This design was run with a modified .lib file in place of the original IHP SG13G2 PDK's. Gate delays, capacitances and power were changed (see the excerpt below), so these are not the results of the original IHP SG13G2. The PDK's .lef, .gds and wire RC files are unchanged.

===== src/rtl/weight_load_ctrl.sv =====
// weight_load_ctrl: streams packed filter weights into the weight store, confirms FULL,
// and holds each filter for the MAC array until released, for CFG_NUM_FILTERS filters per job.
module weight_load_ctrl #(
    parameter int INPUT_WIDTH   = 32,
    parameter int BUFFER_WIDTH  = 40,
    parameter int NUM_FILTERS_W = 8,
    parameter int FULL_TIMEOUT  = 15
) (
    input  logic                     CLK,
    input  logic                     RESET,
    input  logic                     CFG_START,
    input  logic [3:0]               CFG_R,
    input  logic [3:0]               CFG_S,
    input  logic [NUM_FILTERS_W-1:0] CFG_NUM_FILTERS,
    input  logic [INPUT_WIDTH-1:0]   S_DATA,
    input  logic                     S_VALID,
    output logic                     S_READY,
    output logic                     WS_WR_EN,
    output logic                     WS_WR_VALID,
    output logic [INPUT_WIDTH-1:0]   WS_WR_DATA,
    output logic [3:0]               WS_PARAM_R,
    output logic [3:0]               WS_PARAM_S,
    input  logic                     WS_FULL,
    output logic                     W_READY,
    input  logic                     W_RELEASE,
    output logic [NUM_FILTERS_W-1:0] FILTER_IDX,
    output logic                     BUSY,
    output logic                     DONE,
    output logic                     ERR
);
    localparam int TW = $clog2(FULL_TIMEOUT + 1);
    localparam logic [3:0] MAX_RS = 4'(BUFFER_WIDTH / 8);

    typedef enum logic [1:0] {IDLE, LOAD, WAIT_FULL, HOLD} state_t;

    state_t                   state_q;
    logic [3:0]               r_q, s_q;
    logic [NUM_FILTERS_W-1:0] nf_q, idx_q;
    logic [2:0]               wc_q;
    logic [TW-1:0]            timer_q;
    logic                     err_q, done_q;
    logic [11:0]              bits_w;
    logic [2:0]               exp_w;
    logic                     cfg_ok, beat, early_full;

    // Rows narrower than a stream word take one word each; wider rows pack across words.
    assign bits_w     = 12'(r_q) * 12'(s_q) * 12'd8;
    assign exp_w      = (12'(s_q) * 12'd8 <= 12'(INPUT_WIDTH)) ? 3'(r_q)
                      : 3'((bits_w + 12'(INPUT_WIDTH - 1)) / 12'(INPUT_WIDTH));
    assign cfg_ok     = (CFG_R != 4'd0) && (CFG_R <= MAX_RS) && (CFG_S != 4'd0) && (CFG_S <= MAX_RS)
                      && (CFG_NUM_FILTERS != '0);
    assign beat       = S_VALID && (state_q == LOAD);
    // FULL before the second beat is a leftover from the previous filter and is ignored.
    assign early_full = WS_FULL && (wc_q >= 3'd2) && (wc_q < exp_w);

    always_ff @(posedge CLK) begin
        if (RESET) begin
            state_q <= IDLE;
            r_q     <= '0;
            s_q     <= '0;
            nf_q    <= '0;
            idx_q   <= '0;
            wc_q    <= '0;
            timer_q <= '0;
            err_q   <= 1'b0;
            done_q  <= 1'b0;
        end else begin
            done_q <= 1'b0;
            case (state_q)
                IDLE: begin
                    if (CFG_START && cfg_ok) begin
                        r_q     <= CFG_R;
                        s_q     <= CFG_S;
                        nf_q    <= CFG_NUM_FILTERS;
                        idx_q   <= '0;
                        wc_q    <= '0;
                        err_q   <= 1'b0;
                        state_q <= LOAD;
                    end else if (CFG_START) begin
                        err_q <= 1'b1;
                    end
                end
                LOAD: begin
                    if (early_full) begin
                        err_q   <= 1'b1;
                        state_q <= IDLE;
                    end else if (beat) begin
                        wc_q <= wc_q + 3'd1;
                        if (wc_q == exp_w - 3'd1) begin
                            timer_q <= '0;
                            state_q <= WAIT_FULL;
                        end
                    end
                end
                WAIT_FULL: begin
                    if (WS_FULL) begin
                        state_q <= HOLD;
                    end else if (timer_q == TW'(FULL_TIMEOUT - 1)) begin
                        err_q   <= 1'b1;
                        state_q <= IDLE;
                    end else begin
                        timer_q <= timer_q + TW'(1);
                    end
                end
                HOLD: begin
                    if (W_RELEASE && (idx_q == nf_q - NUM_FILTERS_W'(1))) begin
                        done_q  <= 1'b1;
                        state_q <= IDLE;
                    end else if (W_RELEASE) begin
                        idx_q   <= idx_q + NUM_FILTERS_W'(1);
                        wc_q    <= '0;
                        state_q <= LOAD;
                    end
                end
                default: state_q <= IDLE;
            endcase
        end
    end

    assign S_READY     = (state_q == LOAD);
    assign WS_WR_EN    = (state_q == LOAD);
    assign WS_WR_VALID = S_VALID & S_READY;
    assign WS_WR_DATA  = S_DATA;
    assign WS_PARAM_R  = r_q;
    assign WS_PARAM_S  = s_q;
    assign W_READY     = (state_q == HOLD);
    assign FILTER_IDX  = idx_q;
    assign BUSY        = (state_q != IDLE);
    assign DONE        = done_q;
    assign ERR         = err_q;
endmodule


===== config.mk =====
export PLATFORM = ihp-sg13g2
export DESIGN_NAME = weight_load_ctrl
export DESIGN_NICKNAME = d
export VERILOG_FILES = /design/src/rtl/weight_load_ctrl.sv
export SDC_FILE = /design/constraint.sdc
export NUM_CORES = 1
export LEC_CHECK = 0
export ABC_AREA = 1
export BUFFER_PORTS_ARGS = -buffer_cell sg13g2_buf_2
export CORE_UTILIZATION = 46
export DETAILED_ROUTE_END_ITERATION = 12
export HOLD_SLACK_MARGIN = 0.12
export LIB_FILES = /design/modified/sg13g2_stdcell_typ_1p20V_25C.lib
export PLACE_DENSITY = 0.73
export SLEW_MARGIN = 30
export SYNTH_ARGS = -nofsm -noshare
export SYNTH_HDL_FRONTEND = slang
export SYNTH_SLANG_ARGS = --single-unit

===== constraint.sdc =====
create_clock -name CLK -period 1.9 [get_ports CLK]
set_clock_uncertainty 0.1 [all_clocks]
set_input_delay 0.19 -clock CLK [delete_from_list [all_inputs] [get_ports CLK]]
set_output_delay 0.19 -clock CLK [all_outputs]
set_load 0.05 [all_outputs]

===== ihp-sg13g2_excerpts/config.mk =====
# From ihp-sg13g2/config.mk (excerpt)
# A value set with ?= is a default, which the design's own settings replace.
export DONT_USE_CELLS += \
sg13g2_lgcp_1 \
sg13g2_sighold \
sg13g2_slgcp_1 \
sg13g2_dfrbp_2
export MIN_ROUTING_LAYER    ?= Metal2
export MAX_ROUTING_LAYER    ?= Metal5

===== ihp-sg13g2_excerpts/tech.lef =====
# From ihp-sg13g2/lef/sg13g2_tech.lef (excerpt)
LAYER Metal2
  TYPE ROUTING ;
  DIRECTION VERTICAL ;
  PITCH 0.48 ;
  WIDTH 0.20 ;
END Metal2
LAYER Metal3
  TYPE ROUTING ;
  DIRECTION HORIZONTAL ;
  PITCH 0.42 ;
  WIDTH 0.20 ;
END Metal3
LAYER Metal4
  TYPE ROUTING ;
  DIRECTION VERTICAL ;
  PITCH 0.48 ;
  WIDTH 0.20 ;
END Metal4
LAYER Metal5
  TYPE ROUTING ;
  DIRECTION HORIZONTAL ;
  PITCH 0.42 ;
  WIDTH 0.20 ;
END Metal5
# From ihp-sg13g2/lef/sg13g2_stdcell.lef (excerpt)
SITE CoreSite
  CLASS CORE ;
  SIZE 0.48 BY 3.78 ;
END CoreSite

===== ihp-sg13g2_excerpts/setRC.tcl =====
# From ihp-sg13g2/setRC.tcl (excerpt)
# Resistance in kohm and capacitance in pF, per um of wire. Final timing uses extracted values instead.
set_layer_rc -layer Metal2 -resistance 2.53519E-03 -capacitance 1.69121E-04
set_layer_rc -layer Metal3 -resistance 1.54329E-03 -capacitance 1.82832E-04
set_layer_rc -layer Metal4 -resistance 6.31424E-04 -capacitance 1.66454E-04
set_layer_rc -layer Metal5 -resistance 6.84051E-04 -capacitance 8.57431E-05
set_wire_rc -signal -resistance 2.07259E-03 -capacitance 1.73072E-04
set_wire_rc -clock -resistance 2.48603E-03 -capacitance 1.44812E-04

===== ihp-sg13g2_excerpts/modified/cells.lib =====
/* Modified .lib (not the original IHP SG13G2 values) */
/* Excerpt of the modified library that the flow read. It holds, for a selection of cell families,
   the type with the most instances after synthesis of run 1. It also covers part of the worst setup
   path after layout of run 1. Some of that path's arcs have their delay table, with only the index
   points near the path's slews and loads. Further tables are examples, with their first few index
   points only. Everything else is left out. */
/* /design/modified/sg13g2_stdcell_typ_1p20V_25C.lib (modified) */
library (sg13g2_stdcell_typ_1p20V_25C) {
  delay_model : table_lookup;
  capacitive_load_unit (1,pf);
  leakage_power_unit : "1pW";
  time_unit : "1ns";
  voltage_unit : "1V";
  nom_voltage : 1.2;
  power_lut_template (POWER_7x7ds1) {
    variable_1 : input_transition_time;
    variable_2 : total_output_net_capacitance;
  }
  lu_table_template (TIMING_DELAY_7x7ds1) {
    variable_1 : input_net_transition;
    variable_2 : total_output_net_capacitance;
  }
  power_lut_template (passive_POWER_7x1ds1) {
    variable_1 : input_transition_time;
  }
  cell (sg13g2_a21oi_1) {
    area : 9.072;
    cell_leakage_power : 61.8176;
    pin (Y) {
      direction : "output";
      function : "!((A1*A2)+B1)";
      timing () {
        related_pin : "A1";
        timing_sense : negative_unate;
        timing_type : combinational;
        cell_rise (TIMING_DELAY_7x7ds1) {
          index_1 ("0.0186, 0.0966, 0.174");
          index_2 ("0.001, 0.0234, 0.039");
          values ( \
            "0.0497248, 0.189425, 0.28486", \
            "0.0770067, 0.223832, 0.319716", \
            "0.0919408, 0.252759, 0.349864" \
          );
        }
      }
    }
    pin (A1) {
      direction : "input";
      capacitance : 0.00268239;
      rise_capacitance : 0.00265747;
      fall_capacitance : 0.00270731;
    }
    pin (A2) {
      direction : "input";
      capacitance : 0.00271405;
      rise_capacitance : 0.00275528;
      fall_capacitance : 0.00267281;
    }
    pin (B1) {
      direction : "input";
      capacitance : 0.00256168;
      rise_capacitance : 0.00262443;
      fall_capacitance : 0.00249893;
    }
  }
  cell (sg13g2_buf_1) {
    area : 7.2576;
    cell_leakage_power : 114.73;
    pin (X) {
      direction : "output";
      function : "A";
      timing () {
        related_pin : "A";
        timing_sense : positive_unate;
        timing_type : combinational;
        cell_rise (TIMING_DELAY_7x7ds1) {
          index_1 ("0.0186, 0.0966");
          index_2 ("0.001, 0.0234");
          values ( \
            "0.0511919, 0.118774", \
            "0.0854635, 0.153705" \
          );
        }
      }
    }
    pin (A) {
      direction : "input";
      capacitance : 0.00226339;
      rise_capacitance : 0.00229273;
      fall_capacitance : 0.00223405;
    }
  }
  cell (sg13g2_buf_2) {
    area : 9.072;
    pin (X) {
      direction : "output";
      function : "A";
      timing () {
        related_pin : "A";
        timing_sense : positive_unate;
        timing_type : combinational;
        cell_rise (TIMING_DELAY_7x7ds1) {
          index_1 ("0.0186, 0.0966");
          index_2 ("0.001, 0.0468");
          values ( \
            "0.0577503, 0.129988", \
            "0.0963137, 0.169665" \
          );
        }
      }
    }
    pin (A) {
      direction : "input";
      capacitance : 0.00261926;
      rise_capacitance : 0.002663;
      fall_capacitance : 0.00257552;
    }
  }
  cell (sg13g2_buf_8) {
    area : 23.5872;
    pin (X) {
      direction : "output";
      function : "A";
      timing () {
        related_pin : "A";
        timing_sense : positive_unate;
        timing_type : combinational;
        cell_rise (TIMING_DELAY_7x7ds1) {
          index_1 ("0.0186, 0.0966, 0.174");
          index_2 ("0.001, 0.1872");
          values ( \
            "0.0575465, 0.132572", \
            "0.0964889, 0.172726", \
            "0.121824, 0.200084" \
          );
        }
      }
    }
    pin (A) {
      direction : "input";
      capacitance : 0.00856578;
      rise_capacitance : 0.00870885;
      fall_capacitance : 0.00842272;
    }
  }
  cell (sg13g2_dfrbpq_1) {
    area : 48.9888;
    cell_leakage_power : 280.784;
    pin (Q) {
      direction : "output";
      function : "IQ";
    }
    pin (CLK) {
      direction : "input";
      capacitance : 0.00202187;
      rise_capacitance : 0.00216763;
      fall_capacitance : 0.00185181;
      internal_power () {
        rise_power (passive_POWER_7x1ds1) {
          index_1 ("0.0186, 0.0966, 0.174");
          values ( \
            "0.00994212, 0.00959445, 0.00961821" \
          );
        }
      }
    }
    pin (D) {
      direction : "input";
      capacitance : 0.00103632;
      rise_capacitance : 0.00102896;
      fall_capacitance : 0.0010437;
    }
    pin (RESET_B) {
      direction : "input";
      capacitance : 0.00371326;
      rise_capacitance : 0.00372051;
      fall_capacitance : 0.00370722;
    }
    ff (IQ,IQN) {
      clear : "RESET_B'";
      clocked_on : "CLK";
      next_state : "D";
    }
  }
  cell (sg13g2_dfrbpq_2) {
    area : 50.8032;
    pin (Q) {
      direction : "output";
      function : "IQ";
      timing () {
        related_pin : "CLK";
        timing_sense : non_unate;
        timing_type : rising_edge;
        cell_rise (TIMING_DELAY_7x7ds1) {
          index_1 ("0.0186, 0.0966");
          index_2 ("0.001, 0.0468");
          values ( \
            "0.180877, 0.258385", \
            "0.22143, 0.298928" \
          );
        }
      }
    }
    pin (CLK) {
      direction : "input";
      capacitance : 0.00202871;
      rise_capacitance : 0.00217472;
      fall_capacitance : 0.00185837;
    }
    pin (D) {
      direction : "input";
      capacitance : 0.00103899;
      rise_capacitance : 0.00103173;
      fall_capacitance : 0.00104627;
    }
    pin (RESET_B) {
      direction : "input";
      capacitance : 0.00374543;
      rise_capacitance : 0.00375299;
      fall_capacitance : 0.00373913;
    }
    ff (IQ,IQN) {
      clear : "RESET_B'";
      clocked_on : "CLK";
      next_state : "D";
    }
  }
  cell (sg13g2_inv_1) {
    area : 5.4432;
    cell_leakage_power : 45.3623;
    pin (Y) {
      direction : "output";
      function : "!(A)";
      timing () {
        related_pin : "A";
        timing_sense : negative_unate;
        timing_type : combinational;
        cell_rise (TIMING_DELAY_7x7ds1) {
          index_1 ("0.0186, 0.0966, 0.174");
          index_2 ("0.001, 0.0234, 0.039");
          values ( \
            "0.0285849, 0.118007, 0.17811", \
            "0.0553684, 0.177057, 0.239555", \
            "0.0687484, 0.223832, 0.293619" \
          );
        }
      }
      internal_power () {
        related_pin : "A";
        rise_power (POWER_7x7ds1) {
          index_1 ("0.0186, 0.0966");
          index_2 ("0.001, 0.0234");
          values ( \
            "0.00194351, 0.00249924", \
            "0.00194294, 0.00218989" \
          );
        }
      }
    }
    pin (A) {
      direction : "input";
      capacitance : 0.00215059;
      rise_capacitance : 0.0021894;
      fall_capacitance : 0.00211178;
    }
  }
  cell (sg13g2_nand2_1) {
    area : 7.2576;
    cell_leakage_power : 87.7452;
    pin (Y) {
      direction : "output";
      function : "!(A*B)";
      timing () {
        related_pin : "A";
        timing_sense : negative_unate;
        timing_type : combinational;
        cell_rise (TIMING_DELAY_7x7ds1) {
          index_1 ("0.0186, 0.0966");
          index_2 ("0.001, 0.0234, 0.039");
          values ( \
            "0.0199918, 0.0764371, 0.114484", \
            "0.0384609, 0.113971, 0.153376" \
          );
        }
      }
      internal_power () {
        related_pin : "B";
        rise_power (POWER_7x7ds1) {
          index_1 ("0.0186, 0.0966, 0.174");
          index_2 ("0.001, 0.0234");
          values ( \
            "0.0020716, 0.00222829", \
            "0.00190959, 0.00208372", \
            "0.00203314, 0.00201823" \
          );
        }
      }
    }
    pin (A) {
      direction : "input";
      capacitance : 0.0026262;
      rise_capacitance : 0.00266415;
      fall_capacitance : 0.00258824;
    }
    pin (B) {
      direction : "input";
      capacitance : 0.00271009;
      rise_capacitance : 0.00281739;
      fall_capacitance : 0.00260278;
    }
  }
  cell (sg13g2_nor2_1) {
    area : 7.2576;
    cell_leakage_power : 41.4618;
    pin (Y) {
      direction : "output";
      function : "!(A+B)";
      timing () {
        related_pin : "A";
        timing_sense : negative_unate;
        timing_type : combinational;
        cell_rise (TIMING_DELAY_7x7ds1) {
          index_1 ("0.0186, 0.0966, 0.174");
          index_2 ("0.001, 0.0234, 0.039");
          values ( \
            "0.0654387, 0.269751, 0.409806", \
            "0.102353, 0.318302, 0.458829", \
            "0.12241, 0.360666, 0.502985" \
          );
        }
      }
    }
    pin (A) {
      direction : "input";
      capacitance : 0.00264539;
      rise_capacitance : 0.0026206;
      fall_capacitance : 0.00267019;
    }
    pin (B) {
      direction : "input";
      capacitance : 0.00253958;
      rise_capacitance : 0.00260371;
      fall_capacitance : 0.00247545;
    }
  }
  cell (sg13g2_o21ai_1) {
    area : 9.072;
    cell_leakage_power : 105.111;
    pin (Y) {
      direction : "output";
      function : "!((A1+A2)*B1)";
      timing () {
        related_pin : "A1";
        timing_sense : negative_unate;
        timing_type : combinational;
        cell_rise (TIMING_DELAY_7x7ds1) {
          index_1 ("0.0186, 0.0966, 0.174");
          index_2 ("0.001, 0.0234, 0.039");
          values ( \
            "0.114299, 0.382402, 0.565983", \
            "0.163046, 0.437815, 0.621879", \
            "0.194742, 0.485238, 0.669976" \
          );
        }
      }
    }
    pin (A1) {
      direction : "input";
      capacitance : 0.00316926;
      rise_capacitance : 0.00325633;
      fall_capacitance : 0.00308218;
    }
    pin (A2) {
      direction : "input";
      capacitance : 0.00314016;
      rise_capacitance : 0.00331589;
      fall_capacitance : 0.00296444;
    }
    pin (B1) {
      direction : "input";
      capacitance : 0.00301705;
      rise_capacitance : 0.00310164;
      fall_capacitance : 0.00293246;
    }
  }
  cell (sg13g2_or2_2) {
    area : 10.8864;
    cell_leakage_power : 85.7407;
    pin (X) {
      direction : "output";
      function : "(A+B)";
      timing () {
        related_pin : "A";
        timing_sense : positive_unate;
        timing_type : combinational;
        cell_rise (TIMING_DELAY_7x7ds1) {
          index_1 ("0.0186, 0.0966");
          index_2 ("0.001, 0.0468");
          values ( \
            "0.114513, 0.237682", \
            "0.18597, 0.31046" \
          );
        }
      }
    }
    pin (A) {
      direction : "input";
      capacitance : 0.0021368;
      rise_capacitance : 0.0021266;
      fall_capacitance : 0.002147;
    }
    pin (B) {
      direction : "input";
      capacitance : 0.00198676;
      rise_capacitance : 0.00203235;
      fall_capacitance : 0.00194116;
    }
  }
  cell (sg13g2_tiehi) {
    area : 7.2576;
    cell_leakage_power : 35.4203;
    pin (L_HI) {
      direction : "output";
      function : "1";
    }
  }
  cell (sg13g2_xnor2_1) {
    area : 14.5152;
    cell_leakage_power : 136.337;
    pin (Y) {
      direction : "output";
      function : "!(A^B)";
      timing () {
        related_pin : "A";
        timing_sense : non_unate;
        timing_type : combinational;
        cell_rise (TIMING_DELAY_7x7ds1) {
          index_1 ("0.0186, 0.0966, 0.174");
          index_2 ("0.001, 0.0234, 0.039");
          values ( \
            "0.0739787, 0.253524, 0.375832", \
            "0.111435, 0.297273, 0.420075", \
            "0.134704, 0.335059, 0.458922" \
          );
        }
      }
    }
    pin (A) {
      direction : "input";
      capacitance : 0.00410391;
      rise_capacitance : 0.00412814;
      fall_capacitance : 0.00407968;
    }
    pin (B) {
      direction : "input";
      capacitance : 0.00371447;
      rise_capacitance : 0.00373002;
      fall_capacitance : 0.00369892;
    }
  }
}

(results with the modified .lib)
=== Cells and area after synthesis of run 1, for the excerpt's cell types ===
{| class="wikitable"
|+ Instances and area
! cell type !! number !! area of all instances (um2)
|-
| nand2_1 || 100 || 725.8
|-
| inv_1 || 85 || 462.7
|-
| dfrbpq_1 || 35 || 1714.6
|-
| buf_1 || 35 || 254.0
|-
| a21oi_1 || 22 || 199.6
|-
| o21ai_1 || 18 || 163.3
|-
| xnor2_1 || 8 || 116.1
|-
| nor2_1 || 6 || 43.5
|-
| buf_8 || 1 || 23.6
|-
| or2_2 || 1 || 10.9
|-
| tiehi || 1 || 7.3
|-
| types not in the excerpt (18) || 141 || 1402.5
|-
| all cells || 453 || 5123.8
|}

=== Worst setup path after layout of run 1, arc by arc ===
Loads are pin plus wire capacitance. Wire resistance can move a delay away from a plain table lookup.

* Path kind: flip-flop to output port
* Clock arrival at the launching flip-flop: 0.2232 ns

{| class="wikitable"
|+ Arc by arc
! cell type !! timing arc !! edge in and out !! input wire delay (ns) !! input transition (ns) !! output load (pF) !! cell delay (ns)
|-
| dfrbpq_2 || CLK->Q || rise->rise || 0.0000 || 0.0396 || 0.0239 || 0.2304
|-
| buf_1 || A->X || rise->rise || 0.0001 || 0.0650 || 0.0034 || 0.0790
|-
| buf_1 || A->X || rise->rise || 0.0000 || 0.0264 || 0.0050 || 0.0668
|-
| buf_1 || A->X || rise->rise || 0.0000 || 0.0309 || 0.0091 || 0.0809
|-
| buf_1 || A->X || rise->rise || 0.0001 || 0.0470 || 0.0058 || 0.0781
|-
| buf_1 || A->X || rise->rise || 0.0001 || 0.0345 || 0.0049 || 0.0699
|-
| buf_1 || A->X || rise->rise || 0.0000 || 0.0306 || 0.0078 || 0.0769
|-
| buf_1 || A->X || rise->rise || 0.0001 || 0.0418 || 0.0088 || 0.0849
|-
| buf_1 || A->X || rise->rise || 0.0001 || 0.0462 || 0.0062 || 0.0790
|-
| buf_1 || A->X || rise->rise || 0.0001 || 0.0360 || 0.0036 || 0.0668
|-
| buf_1 || A->X || rise->rise || 0.0000 || 0.0259 || 0.0058 || 0.0688
|-
| buf_1 || A->X || rise->rise || 0.0001 || 0.0338 || 0.0059 || 0.0728
|-
| buf_1 || A->X || rise->rise || 0.0001 || 0.0347 || 0.0057 || 0.0725
|-
| buf_1 || A->X || rise->rise || 0.0001 || 0.0339 || 0.0049 || 0.0697
|-
| buf_1 || A->X || rise->rise || 0.0000 || 0.0307 || 0.0034 || 0.0639
|-
| buf_1 || A->X || rise->rise || 0.0000 || 0.0250 || 0.0045 || 0.0645
|-
| buf_1 || A->X || rise->rise || 0.0000 || 0.0288 || 0.0050 || 0.0677
|-
| buf_2 || A->X || rise->rise || 0.0000 || 0.0309 || 0.0176 || 0.0898
|-
| buf_8 || A->X || rise->rise || 0.0004 || 0.0475 || 0.0575 || 0.0942
|}

* Data arrival time: 1.8026 ns
* Required time: 1.6100 ns
* Path slack: -0.1926 ns

(results with the modified .lib)
==> impl_results.md, run 1 <==
* Critical Path RT at approximately 1.6 ns
* I/O Buffers at 44
* ANT nets after route at 0
* Total grt overflow at 0
* Dpl cell area at between 0.005 and 0.006 mm²
* Max-Cap Viols at 0
* CTS tree: done
* RD Place Congestion at 0.547
* Critical Path Slowest Stage Cell: dfrbpq_2
* Final WL at approximately 11,000 µm
* Fillers at around 620
* Final setup viols at 9
* Tmin final at around 2.1 ns
* Hold path depth at 3
* Pins Over Slew Limit at 0
* Tot Pwr at around 0.0021 W
* Relative slew slack at between 80% and 90%
* Max Freq at approximately 480 MHz
* RSZ-0062 raised after global routing: true
* Critical path capture point type: output pin
* Count of different cell masters after synthesis at 29
* Skew-Pair Late Insertion Delay at 0.23 ns
* CTS Buf Count at 9
* Gr usage total at under 10%
* Share of the synthesized area in the top cell type at around a third
* Die X at 141 µm
* Avg Inst Size Synth at 11.3 µm²
* Setup WS pre-CTS at -0.0905 ns
* Yosys top cell by area: dfrbpq_1
* Core area at roughly 0.011 mm²
* Cells along the critical path: buf_1, buf_1, buf_1, buf_1, buf_1, buf_1, buf_1, buf_1, buf_1, buf_1, buf_1, buf_1, buf_1, buf_1, buf_1, buf_1, buf_2, buf_8
* Synth warn at 1
* Failing checks: setup timing
* Share of cells above drive strength 1 at 23.1%
* Routed length on Metal3 at 3920 µm
* First-pass GRT wire length at 16,500 µm
* Metal4 Routed Length at 632 µm
* DRT iter0 DRCs at ~300
* Pwr Density at approximately 330 mW/mm²
* FF+latch area at 0.00173 mm²
* CP arrival at 1.80 ns
* Critical path type: flop to output pin
* Status: complete, but fails checks
* CP Depth at 18
* Top Layer Used: Metal4
* Largest net degree at the start of global routing at 9
* Initial antenna violation count at 0
* Vias in the first global route at 2,842
* R2r worst-path depth at 21
* First drt pass iteration count at 4
* Crit-path most repeated cell: buf_1
* Initial Util at 47.8%
* Clock Path Buffers at 2
* Routed length on Metal2 at approximately 6400 µm
* H-tree depth at 3
* Setup TNS at -0.804 ns
* Routed vias/inst at approximately 5.3
* NumNets Final at 633
* Max-fanout violation count at 0
* Area taken by multi-input logic gates at between 0.002 and 0.003 mm²
* Die ar. at around 0.02 mm²
* Slew @ Worst Pin at approximately 0.34 ns
* Seq/Total Area, Yosys at 33.5%
* Post-route cell area at approximately 0.0064 mm²
* Root Buffer: buf_4
* Area Overhead vs Synth at 24.9%
* Worst setup SP type: flop
* Final hold slack at around 0.13 ns
* Via count at 3,075
* Final worst-path cycle share at 110%
* Worst setup margin at -0.193 ns
* Final Hold Vio Count at 0
* Cells after synthesis at ~450
* Peak supply drop at between 5 and 6 mV
* Worst Path Max Fanout at 5
* Worst Hold Class: input pin to flop
* Row count at 27
* Worst-path clk slew at 0.04 ns
* # IOs at ~110
* N_taps at 0
* Chip height at about 140 µm
* N_diodes at 0
* CP max stage delay at ~0.23 ns
* Ranking of synthesized cells by area: dfrbpq_1, nand2_1, nand3_1, inv_1, buf_1
* Buf/Inv on CP at 18
* Yosys reg bits at 35
* WL/cell at roughly 19 µm
* Sink Count at 35
* Dpl hpwl at between 8000 and 9000 µm
* Leakage power at 202 nW
* Synthesized area at about 0.0051 mm²
* # DRC at 0
* Crit-path leading delay family: buffers and inverters
[tightest hold or removal path: stages]
cell     delay (ns)
buf_2          0.06
o21ai_1        0.10
inv_1          0.05
[cells in the mapped netlist (all sizes together)]
cell    count
a22oi       2
a221oi      1
tiehi       1
nor2        7
dfrbpq     35
nand3b      4
xor2        3
nand2     120
a21oi      24
or2         1
xnor2       8
inv        98
nor4        2
a21o        4
o21ai      18
nand3      62
nor3        2
buf        37
nand2b     19
nand4       5
[cell families (layout without fill, tap and decap cells)]
family | Yosys count | in the layout | share of synthesized area, %
simple gates | 222 | 222 | 37.1
buf+inv | 135 | 232 | 16.9
compound gates | 49 | 49 | 9.35
flops | 35 | 35 | 33.5
xor+xnor | 11 | 11 | 3.12
other cells | 1 | 35 | 0.142
[metrics by stage]
step,utilization (%),std cells
floorplan,-,487
global placement,52.3,511
detailed placement,52.3,511
CTS,56.0,545
global route,59.6,584
finish,59.6,584
[layout by cell type, fill, tap and decap left out, drive strengths merged]
| master | n |
|---|---|
| nand4 | 5 |
| nand3b | 4 |
| a221oi | 1 |
| buf | 119 |
| nor3 | 2 |
| xor2 | 3 |
| a21o | 4 |
| a22oi | 2 |
| nor4 | 2 |
| inv | 105 |
| nor2 | 7 |
| tiehi | 35 |
| dlygate4sd3 | 8 |
| xnor2 | 8 |
| o21ai | 18 |
| nand2 | 120 |
| dfrbpq | 35 |
| or2 | 1 |
| nand3 | 62 |
| nand2b | 19 |
| a21oi | 24 |
[state kept, by name (all words and copies together) (netlist names), 2 cells and up]
register and cells:
timer_q 4, wc_q 3, FILTER_IDX 8, nf_q 8
WS_PARAM_S 4, state_q 2, WS_PARAM_R 4
[path summary, 6_finish.rpt]
kind	from	end	slack, ns
setup / recovery	WS_PARAM_R[1]	WS_PARAM_R[1]	-0.19
hold / removal	CFG_NUM_FILTERS[4]	nf_q[4]	0.13
setup reg to reg	WS_PARAM_S[2]	timer_q[1]	-0.09
hold reg to reg	ERR	ERR	0.23
[power by group]
part	internal, W	switching (W)
sequential	0.00100	0.0000415
clock	0.000130	0.000166
combinational	0.000273	0.000516
[area by class of cell]
type	instances	share of cell area, %
inverter	98	9.19
timing repair buffer	118	16.1
multi-input combinational	282	41.0
clock inverter	7	0.596
sequential	35	27.0
clock buffer	9	2.04
tie	35	3.97
[what timing repair did]
| item | 4_1_cts | 5_1_grt |
|---|---|---|
| resized for setup | 11 | 28 |
| pin swaps | 11 | 23 |
| hold endpoints to repair | 8 | 1 |
| hold buffers | 7 | 1 |
| setup buffers | 11 | 38 |
| setup endpoints to repair | 8 | 18 |
[per-layer routing]
layer / GRT usage (%) / vias up
Metal1: - / 1629
Metal2: 20.4 / 1317
Metal3: 9.70 / 129
Metal4: 0.236 / 0
Metal5: 0 / -
Note: power is estimated with default switching activity, not from simulation.
==> run 2: changes to the inputs <==
--- a/config.mk
+++ b/config.mk
@@ -6,12 +6,11 @@
 export NUM_CORES = 1
 export LEC_CHECK = 0
 export ABC_AREA = 1
-export BUFFER_PORTS_ARGS = -buffer_cell sg13g2_buf_2
 export CORE_UTILIZATION = 46
 export DETAILED_ROUTE_END_ITERATION = 12
+export DONT_BUFFER_PORTS = 1
 export HOLD_SLACK_MARGIN = 0.12
 export LIB_FILES = /design/modified/sg13g2_stdcell_typ_1p20V_25C.lib
-export PLACE_DENSITY = 0.73
 export SLEW_MARGIN = 30
 export SYNTH_ARGS = -nofsm -noshare
 export SYNTH_HDL_FRONTEND = slang
(results with the modified .lib)
==> impl_results.md, run 2 (same netlist as run 1, synthesis figures left out) <==
* Final Hold Vio Count at 0 (unchanged)
* RD Place Congestion at 0.490 (-10%)
* Row count at 27 (unchanged)
* CTS tree: done
* RSZ-0062 raised after global routing: true
* Fillers at 627 (+0.80%)
* Most common cell after layout, fill and taps aside: nand2_1
* Root Buffer: buf_4
* Routed vias/inst at 5.34 (+1.5%)
* Routed length on Metal2 at 6150 µm (-3.3%)
* Clock Path Buffers at 2 (unchanged)
* Sink Count at 35 (unchanged)
* CP arrival at 1.95 ns (+0.15 ns)
* Area taken by multi-input logic gates at 0.00263 mm² (+0.28%)
* Via count at 3,019 (-1.8%)
* Critical path type: flop to flop
* Critical Path RT at 1.90 ns (+0.29 ns)
* Relative slew slack at 82.3% (-4.3 points)
* Pwr Density at 325 mW/mm² (-2.2%)
* H-tree depth at 3 (unchanged)
* Area Overhead vs Synth at 24.1%
* First-pass GRT wire length at 16,900 µm (+2.4%)
* # DRC at 0 (unchanged)
* ANT nets after route at 0 (unchanged)
* Worst Path Max Fanout at 4 (-1)
* Max Freq at 512 MHz (+7.1%)
* Dpl cell area at 0.00535 mm² (-4.7%)
* Total grt overflow at 0 (unchanged)
* Die X at 141 µm (unchanged)
* Dpl hpwl at 7800 µm (-3.2%)
* Status: complete, but fails checks
* Gr usage total at 7.48% (+0.24 points)
* Leakage power at 204 nW (+1.1%)
* Core area at 0.0107 mm² (unchanged)
* Worst-path clk slew at 0.05 ns (about the same)
* Peak supply drop at 6.80 mV (+23%)
* Initial antenna violation count at 0 (unchanged)
* Failing checks: setup timing
* Initial Util at 47.8% (unchanged)
* Worst setup margin at -0.0536 ns (+0.139 ns)
* Pins Over Slew Limit at 0 (unchanged)
* Max-fanout violation count at 0 (unchanged)
* Slew @ Worst Pin at 0.443 ns (+0.108 ns)
* Skew-Pair Late Insertion Delay at 0.23 ns (about the same)
* Post-Route Utilization at 59.3% (-0.37 points)
* Setup WS pre-CTS at -0.0279 ns (+0.0626 ns)
* Vias in the first global route at 2,819 (-0.81%)
* Final worst-path cycle share at 103% (-7.3 points)
* FF+latch area at 0.00173 mm² (+0.11%)
* Post-route cell area at 0.00636 mm² (-0.62%)
* Max-Cap Viols at 0 (unchanged)
* Metal4 Routed Length at 716 µm (+13%)
* Share of cells above drive strength 1 at 16.3% (-6.8 points)
* # IOs at 109 (unchanged)
* DRT iter0 DRCs at 217 (-27%)
* N_taps at 0 (unchanged)
* Largest net degree at the start of global routing at 12 (+3)
* NumNets Final at 614 (-3.0%)
* Final WL at 10,800 µm (-0.93%)
* First drt pass iteration count at 5 (+1)
* Final hold slack at 0.150 ns (+0.0165 ns)
* Setup TNS at -0.230 ns (+0.574 ns)
* WL/cell at 19.1 µm (+2.4%)
* Worst Hold Class: input pin to flop
* I/O Buffers at 0 (-100%)
* Most frequent cells in the layout: nand2_1, inv_1, buf_1, nand3_1
* CTS Buf Count at 9 (unchanged)
* Final setup viols at 7 (-2)
* Die ar. at 0.0198 mm² (unchanged)
* Chip height at 141 µm (unchanged)
* Worst setup SP type: flop
* Tmin final at 1.95 ns (-0.139 ns)
* Routed length on Metal3 at 3940 µm (+0.64%)
* Critical path capture point type: flop
* N_diodes at 0 (unchanged)
==> run 2: cell types whose count changed in the layout (fill, tap and decap cells not counted), moves of 2 or more <==
cell	before	now
buf_2	48	5
dlygate4sd3_1	8	27
buf_1	61	67
inv_2	20	17
inv_4	1	4
nand2_1	83	85
nand2_2	37	35
==> run 2: path summary, 6_finish.rpt <==
| kind | start | end | slack, ns | cells after the start |
|---|---|---|---|---|
| max | WS_PARAM_S[1] | wc_q[1] | -0.05 | 18 |
| min | S_VALID | timer_q[1] | 0.15 | 6 |
| max reg2reg | WS_PARAM_S[1] | wc_q[1] | -0.05 | 18 |
| min reg2reg | wc_q[2] | wc_q[2] | 0.25 | 2 |
==> run 2: timing repair <==
action                                  CTS  global route
setup buffers                            13            23
endpoints found under the setup margin   12            23
resized for setup                        10            32
endpoints found under the hold margin    21             0
pin swaps                                13            17
hold buffers                             27             0
==> run 2: layout make-up <==
cell class              count  share of cell area, %
clock inverters             7                  0.599
flip-flops and latches     35                   27.2
clock buffers               9                   2.05
tie cells                  35                   4.00
multi-input cells         282                   41.4
inverters                  98                   9.42
repair buffers             99                   15.3
==> run 2: critical path, stage by stage, from the launching register on <==
cell	delay (ns)
dfrbpq_2	0.22
buf_1	0.12
nor2_2	0.08
o21ai_1	0.20
nand3_1	0.16
nand2_1	0.07
nand2b_1	0.07
nand2_2	0.04
nand2_2	0.04
nand3_1	0.11
buf_1	0.11
nand2_2	0.03
nand2_2	0.04
nand2_2	0.03
buf_1	0.07
nand4_1	0.11
buf_2	0.12
nand3_1	0.03
a21oi_1	0.06
==> run 2: routing by layer <==
metal	part of all wire [%]	global-route usage (%)	up-vias
Metal1	-	-	1589
Metal2	57	21.5	1293
Metal3	36	9.72	137
Metal4	6.6	0.212	0
Metal5	0	0	-
==> run 2: power breakdown <==
part	switching (W)	internal [W]
Combinational	0.000463	0.000254
Clock	0.000165	0.000130
Sequential	0.0000546	0.00100
Total	0.000683	0.00139
==> run 2: metrics by stage <==
| step | cells | power, W |
|---|---|---|
| final | 565 | 0.00207 |
| after global routing | 565 | 0.00220 |
| after CTS | 542 | 0.00201 |
| after detailed placement | 486 | 0.00167 |
| after global placement | 486 | 0.00166 |
| after floorplan | 487 | 0.00162 |
==> run 3: changes to the inputs <==
--- a/config.mk
+++ b/config.mk
@@ -7,6 +7,7 @@
 export LEC_CHECK = 0
 export ABC_AREA = 1
 export CORE_UTILIZATION = 46
+export CTS_BUF_LIST = sg13g2_buf_8
 export DETAILED_ROUTE_END_ITERATION = 12
 export DONT_BUFFER_PORTS = 1
 export HOLD_SLACK_MARGIN = 0.12
(results with the modified .lib)
==> impl_results.md, run 3 (same netlist as run 1, synthesis figures left out) <==
* Status: complete, but fails checks
* Failing checks: setup timing
* Worst r2r src: WS_PARAM_S[1]
* Cells after DPL at 486 (unchanged)
* Worst-path clk slew at 0.03 ns (-0.02 ns)
* RSZ-0062 raised after global routing: true
* Comb power frac at 33.2% (-1.5 points)
* Finished Layout Cells at 561 (-0.71%)
* Leakage power at 206 nW (+0.82%)
* Most common cell after layout, fill and taps aside: inv_1
* CP Launch Point: WS_PARAM_S[1]
* Tmin final at 1.96 ns (+0.0102 ns)
* Die X at 141 µm (unchanged)
* Largest net degree at the start of global routing at 11 (-1)
* # DRC at 0 (unchanged)
* Pins Over Slew Limit at 0 (unchanged)
* N_taps at 0 (unchanged)
* Clock Path Buffers at 2 (unchanged)
* Most frequent cells in the layout: inv_1, nand2_1, buf_1, nand3_1, nand2_2
* Final WL at 10,600 µm (-2.2%)
* Max-fanout violation count at 0 (unchanged)
* Area taken by multi-input logic gates at 0.00264 mm² (+0.21%)
* FF+latch area at 0.00173 mm² (unchanged)
* I/O Buffers at 0 (unchanged)
* Vias in the first global route at 2,818 (-0.035%)
* Row count at 27 (unchanged)
* Max Freq at 509 MHz (-0.52%)
* Slew @ Worst Pin at 0.432 ns (-0.0110 ns)
* CTS Buf Count at 9 (unchanged)
* First drt pass iteration count at 4 (-1)
* WL/cell at 18.8 µm (-1.6%)
* Tot Pwr at 0.00225 W (+8.7%)
* Initial antenna violation count at 0 (unchanged)
* Dpl hpwl at 7800 µm (unchanged)
* Sw Share at 32.2% (-0.82 points)
* Critical path capture point type: flop
* Root Buffer: buf_8
* Core area at 0.0107 mm² (unchanged)
* ANT nets after route at 0 (unchanged)
* Peak supply drop at 6.49 mV (-4.5%)
* Critical Path RT at 1.84 ns (-0.06 ns)
* Worst Path Max Fanout at 4 (unchanged)
* Share of power burned in registers at 47.1% (-4.0 points)
* R2r worst-path depth at 21 (+3)
* Routed vias/inst at 5.22 (-2.3%)
* Max-Cap Viols at 0 (unchanged)
* Area Overhead vs Synth at 24.4%
* Share of cells above drive strength 1 at 16.9% (+0.65 points)
* Final hold slack at 0.141 ns (-0.00934 ns)
* Worst Setup EP: wc_q[1]
* Initial Util at 47.8% (unchanged)
* Net switching power at 0.000723 W (+5.9%)
* Relative slew slack at 82.8% (+0.44 points)
* CTS tree: done
* # IOs at 109 (unchanged)
* N_diodes at 0 (unchanged)
* RD Place Congestion at 0.490 (unchanged)
* Worst Hold Class: input pin to flop
* Pwr Density at 353 mW/mm² (+8.4%)
* NumNets Final at 610 (-0.65%)
* Gr usage total at 7.35% (-0.13 points)
* Final Hold Vio Count at 0 (unchanged)
* Final worst-path cycle share at 103% (+0.54 points)
* Skew-Pair Late Insertion Delay at 0.18 ns (-0.05 ns)
* Chip height at 141 µm (unchanged)
* Via count at 2,930 (-2.9%)
* Share of power burned in the clock network at 19.7% (+5.4 points)
* Die ar. at 0.0198 mm² (unchanged)
* CP arrival at 1.91 ns (-0.04 ns)
* Worst setup SP type: flop
* R2R Setup Slk at -0.06 ns (about the same)
* H-tree depth at 3 (unchanged)
* DRT iter0 DRCs at 199 (-8.3%)
* Sink Count at 35 (unchanged)
* Total grt overflow at 0 (unchanged)
* Worst setup margin at -0.0638 ns (-0.0102 ns)
* Critical path type: flop to flop
* Setup TNS at -0.370 ns (-0.140 ns)
* Worst R2R End: wc_q[1]
* Final setup viols at 9 (+2)
* First-pass GRT wire length at 16,400 µm (-2.6%)
* Internal power at 0.00152 W (+10%)
* Fillers at 623 (-0.64%)
run 3: cell type report:
class / count / share of cell area [%]
inverters: 98 / 9.34
clock buffers: 9 / 3.33
multi-input cells: 282 / 41.4
repair buffers: 95 / 14.2
tie cells: 35 / 3.99
clock inverters: 7 / 0.598
flip-flops and latches: 35 / 27.2
run 3: worst max-delay path, stage by stage, from the launching register on:
cell and delay [ns]:
dfrbpq_2 0.22, nand2_2 0.07, nor2_2 0.12, inv_2 0.08, nand2_2 0.03, inv_2 0.03
nand2_2 0.03, nand3_1 0.13, buf_1 0.11, nand2_1 0.03, nand2b_1 0.05, a22oi_1 0.14
nand2b_1 0.11, nand3_1 0.07, nand2_2 0.04, nand2_2 0.04, nand2_2 0.03, buf_1 0.07
nand4_1 0.12, buf_2 0.12, nand3_1 0.03, a21oi_1 0.06
run 3: layer usage:
layer / track usage [%] / vias to the layer above / wire length [µm]
Metal5: 0 / - / 0
Metal2: 20.9 / 1248 / 6120
Metal3: 9.55 / 101 / 3880
Metal1: - / 1581 / -
Metal4: 0.401 / 0 / 573
run 3: worst min-delay path by stage:
stage | startpoint | endpoint | slack (ns) | cells past startpoint
6_report | CFG_S[2] | WS_PARAM_S[2] | 0.14 | 3
3_3_place_gp | RESET | FILTER_IDX[6] | 0.15 | 1
2_1_floorplan | wc_q[2] | wc_q[2] | 0.21 | 2
3_5_place_dp | RESET | FILTER_IDX[6] | 0.16 | 1
4_1_cts | CFG_S[2] | WS_PARAM_S[2] | 0.13 | 3
5_1_grt | CFG_S[2] | WS_PARAM_S[2] | 0.13 | 3
run 3: timing repair:
item,CTS,global route
setup endpoints to repair,12,24
setup buffers,13,26
hold buffers,21,0
gates resized for setup,9,35
pin swaps,11,33
hold endpoints to repair,18,0
run 3: power groups by stage:
stage	Combinational [W]	Clock, W	Sequential (W)
after floorplan	0.000551	0	0.00107
after global placement	0.000600	0	0.00106
after detailed placement	0.000606	0	0.00106
after CTS	0.000648	0.000455	0.00106
after global routing	0.000828	0.000494	0.00107
final	0.000745	0.000444	0.00106
run 3: metrics by stage:
step	setup slack (ns)	instance area [µm²]	utilization, %
detailed placement	-0.0279	5350	49.8
CTS	0.000518	6070	56.5
floorplan	0.000577	5380	-
global route	-0.271	6370	59.4
global placement	0.000180	5350	49.8
finish	-0.0638	6370	59.4
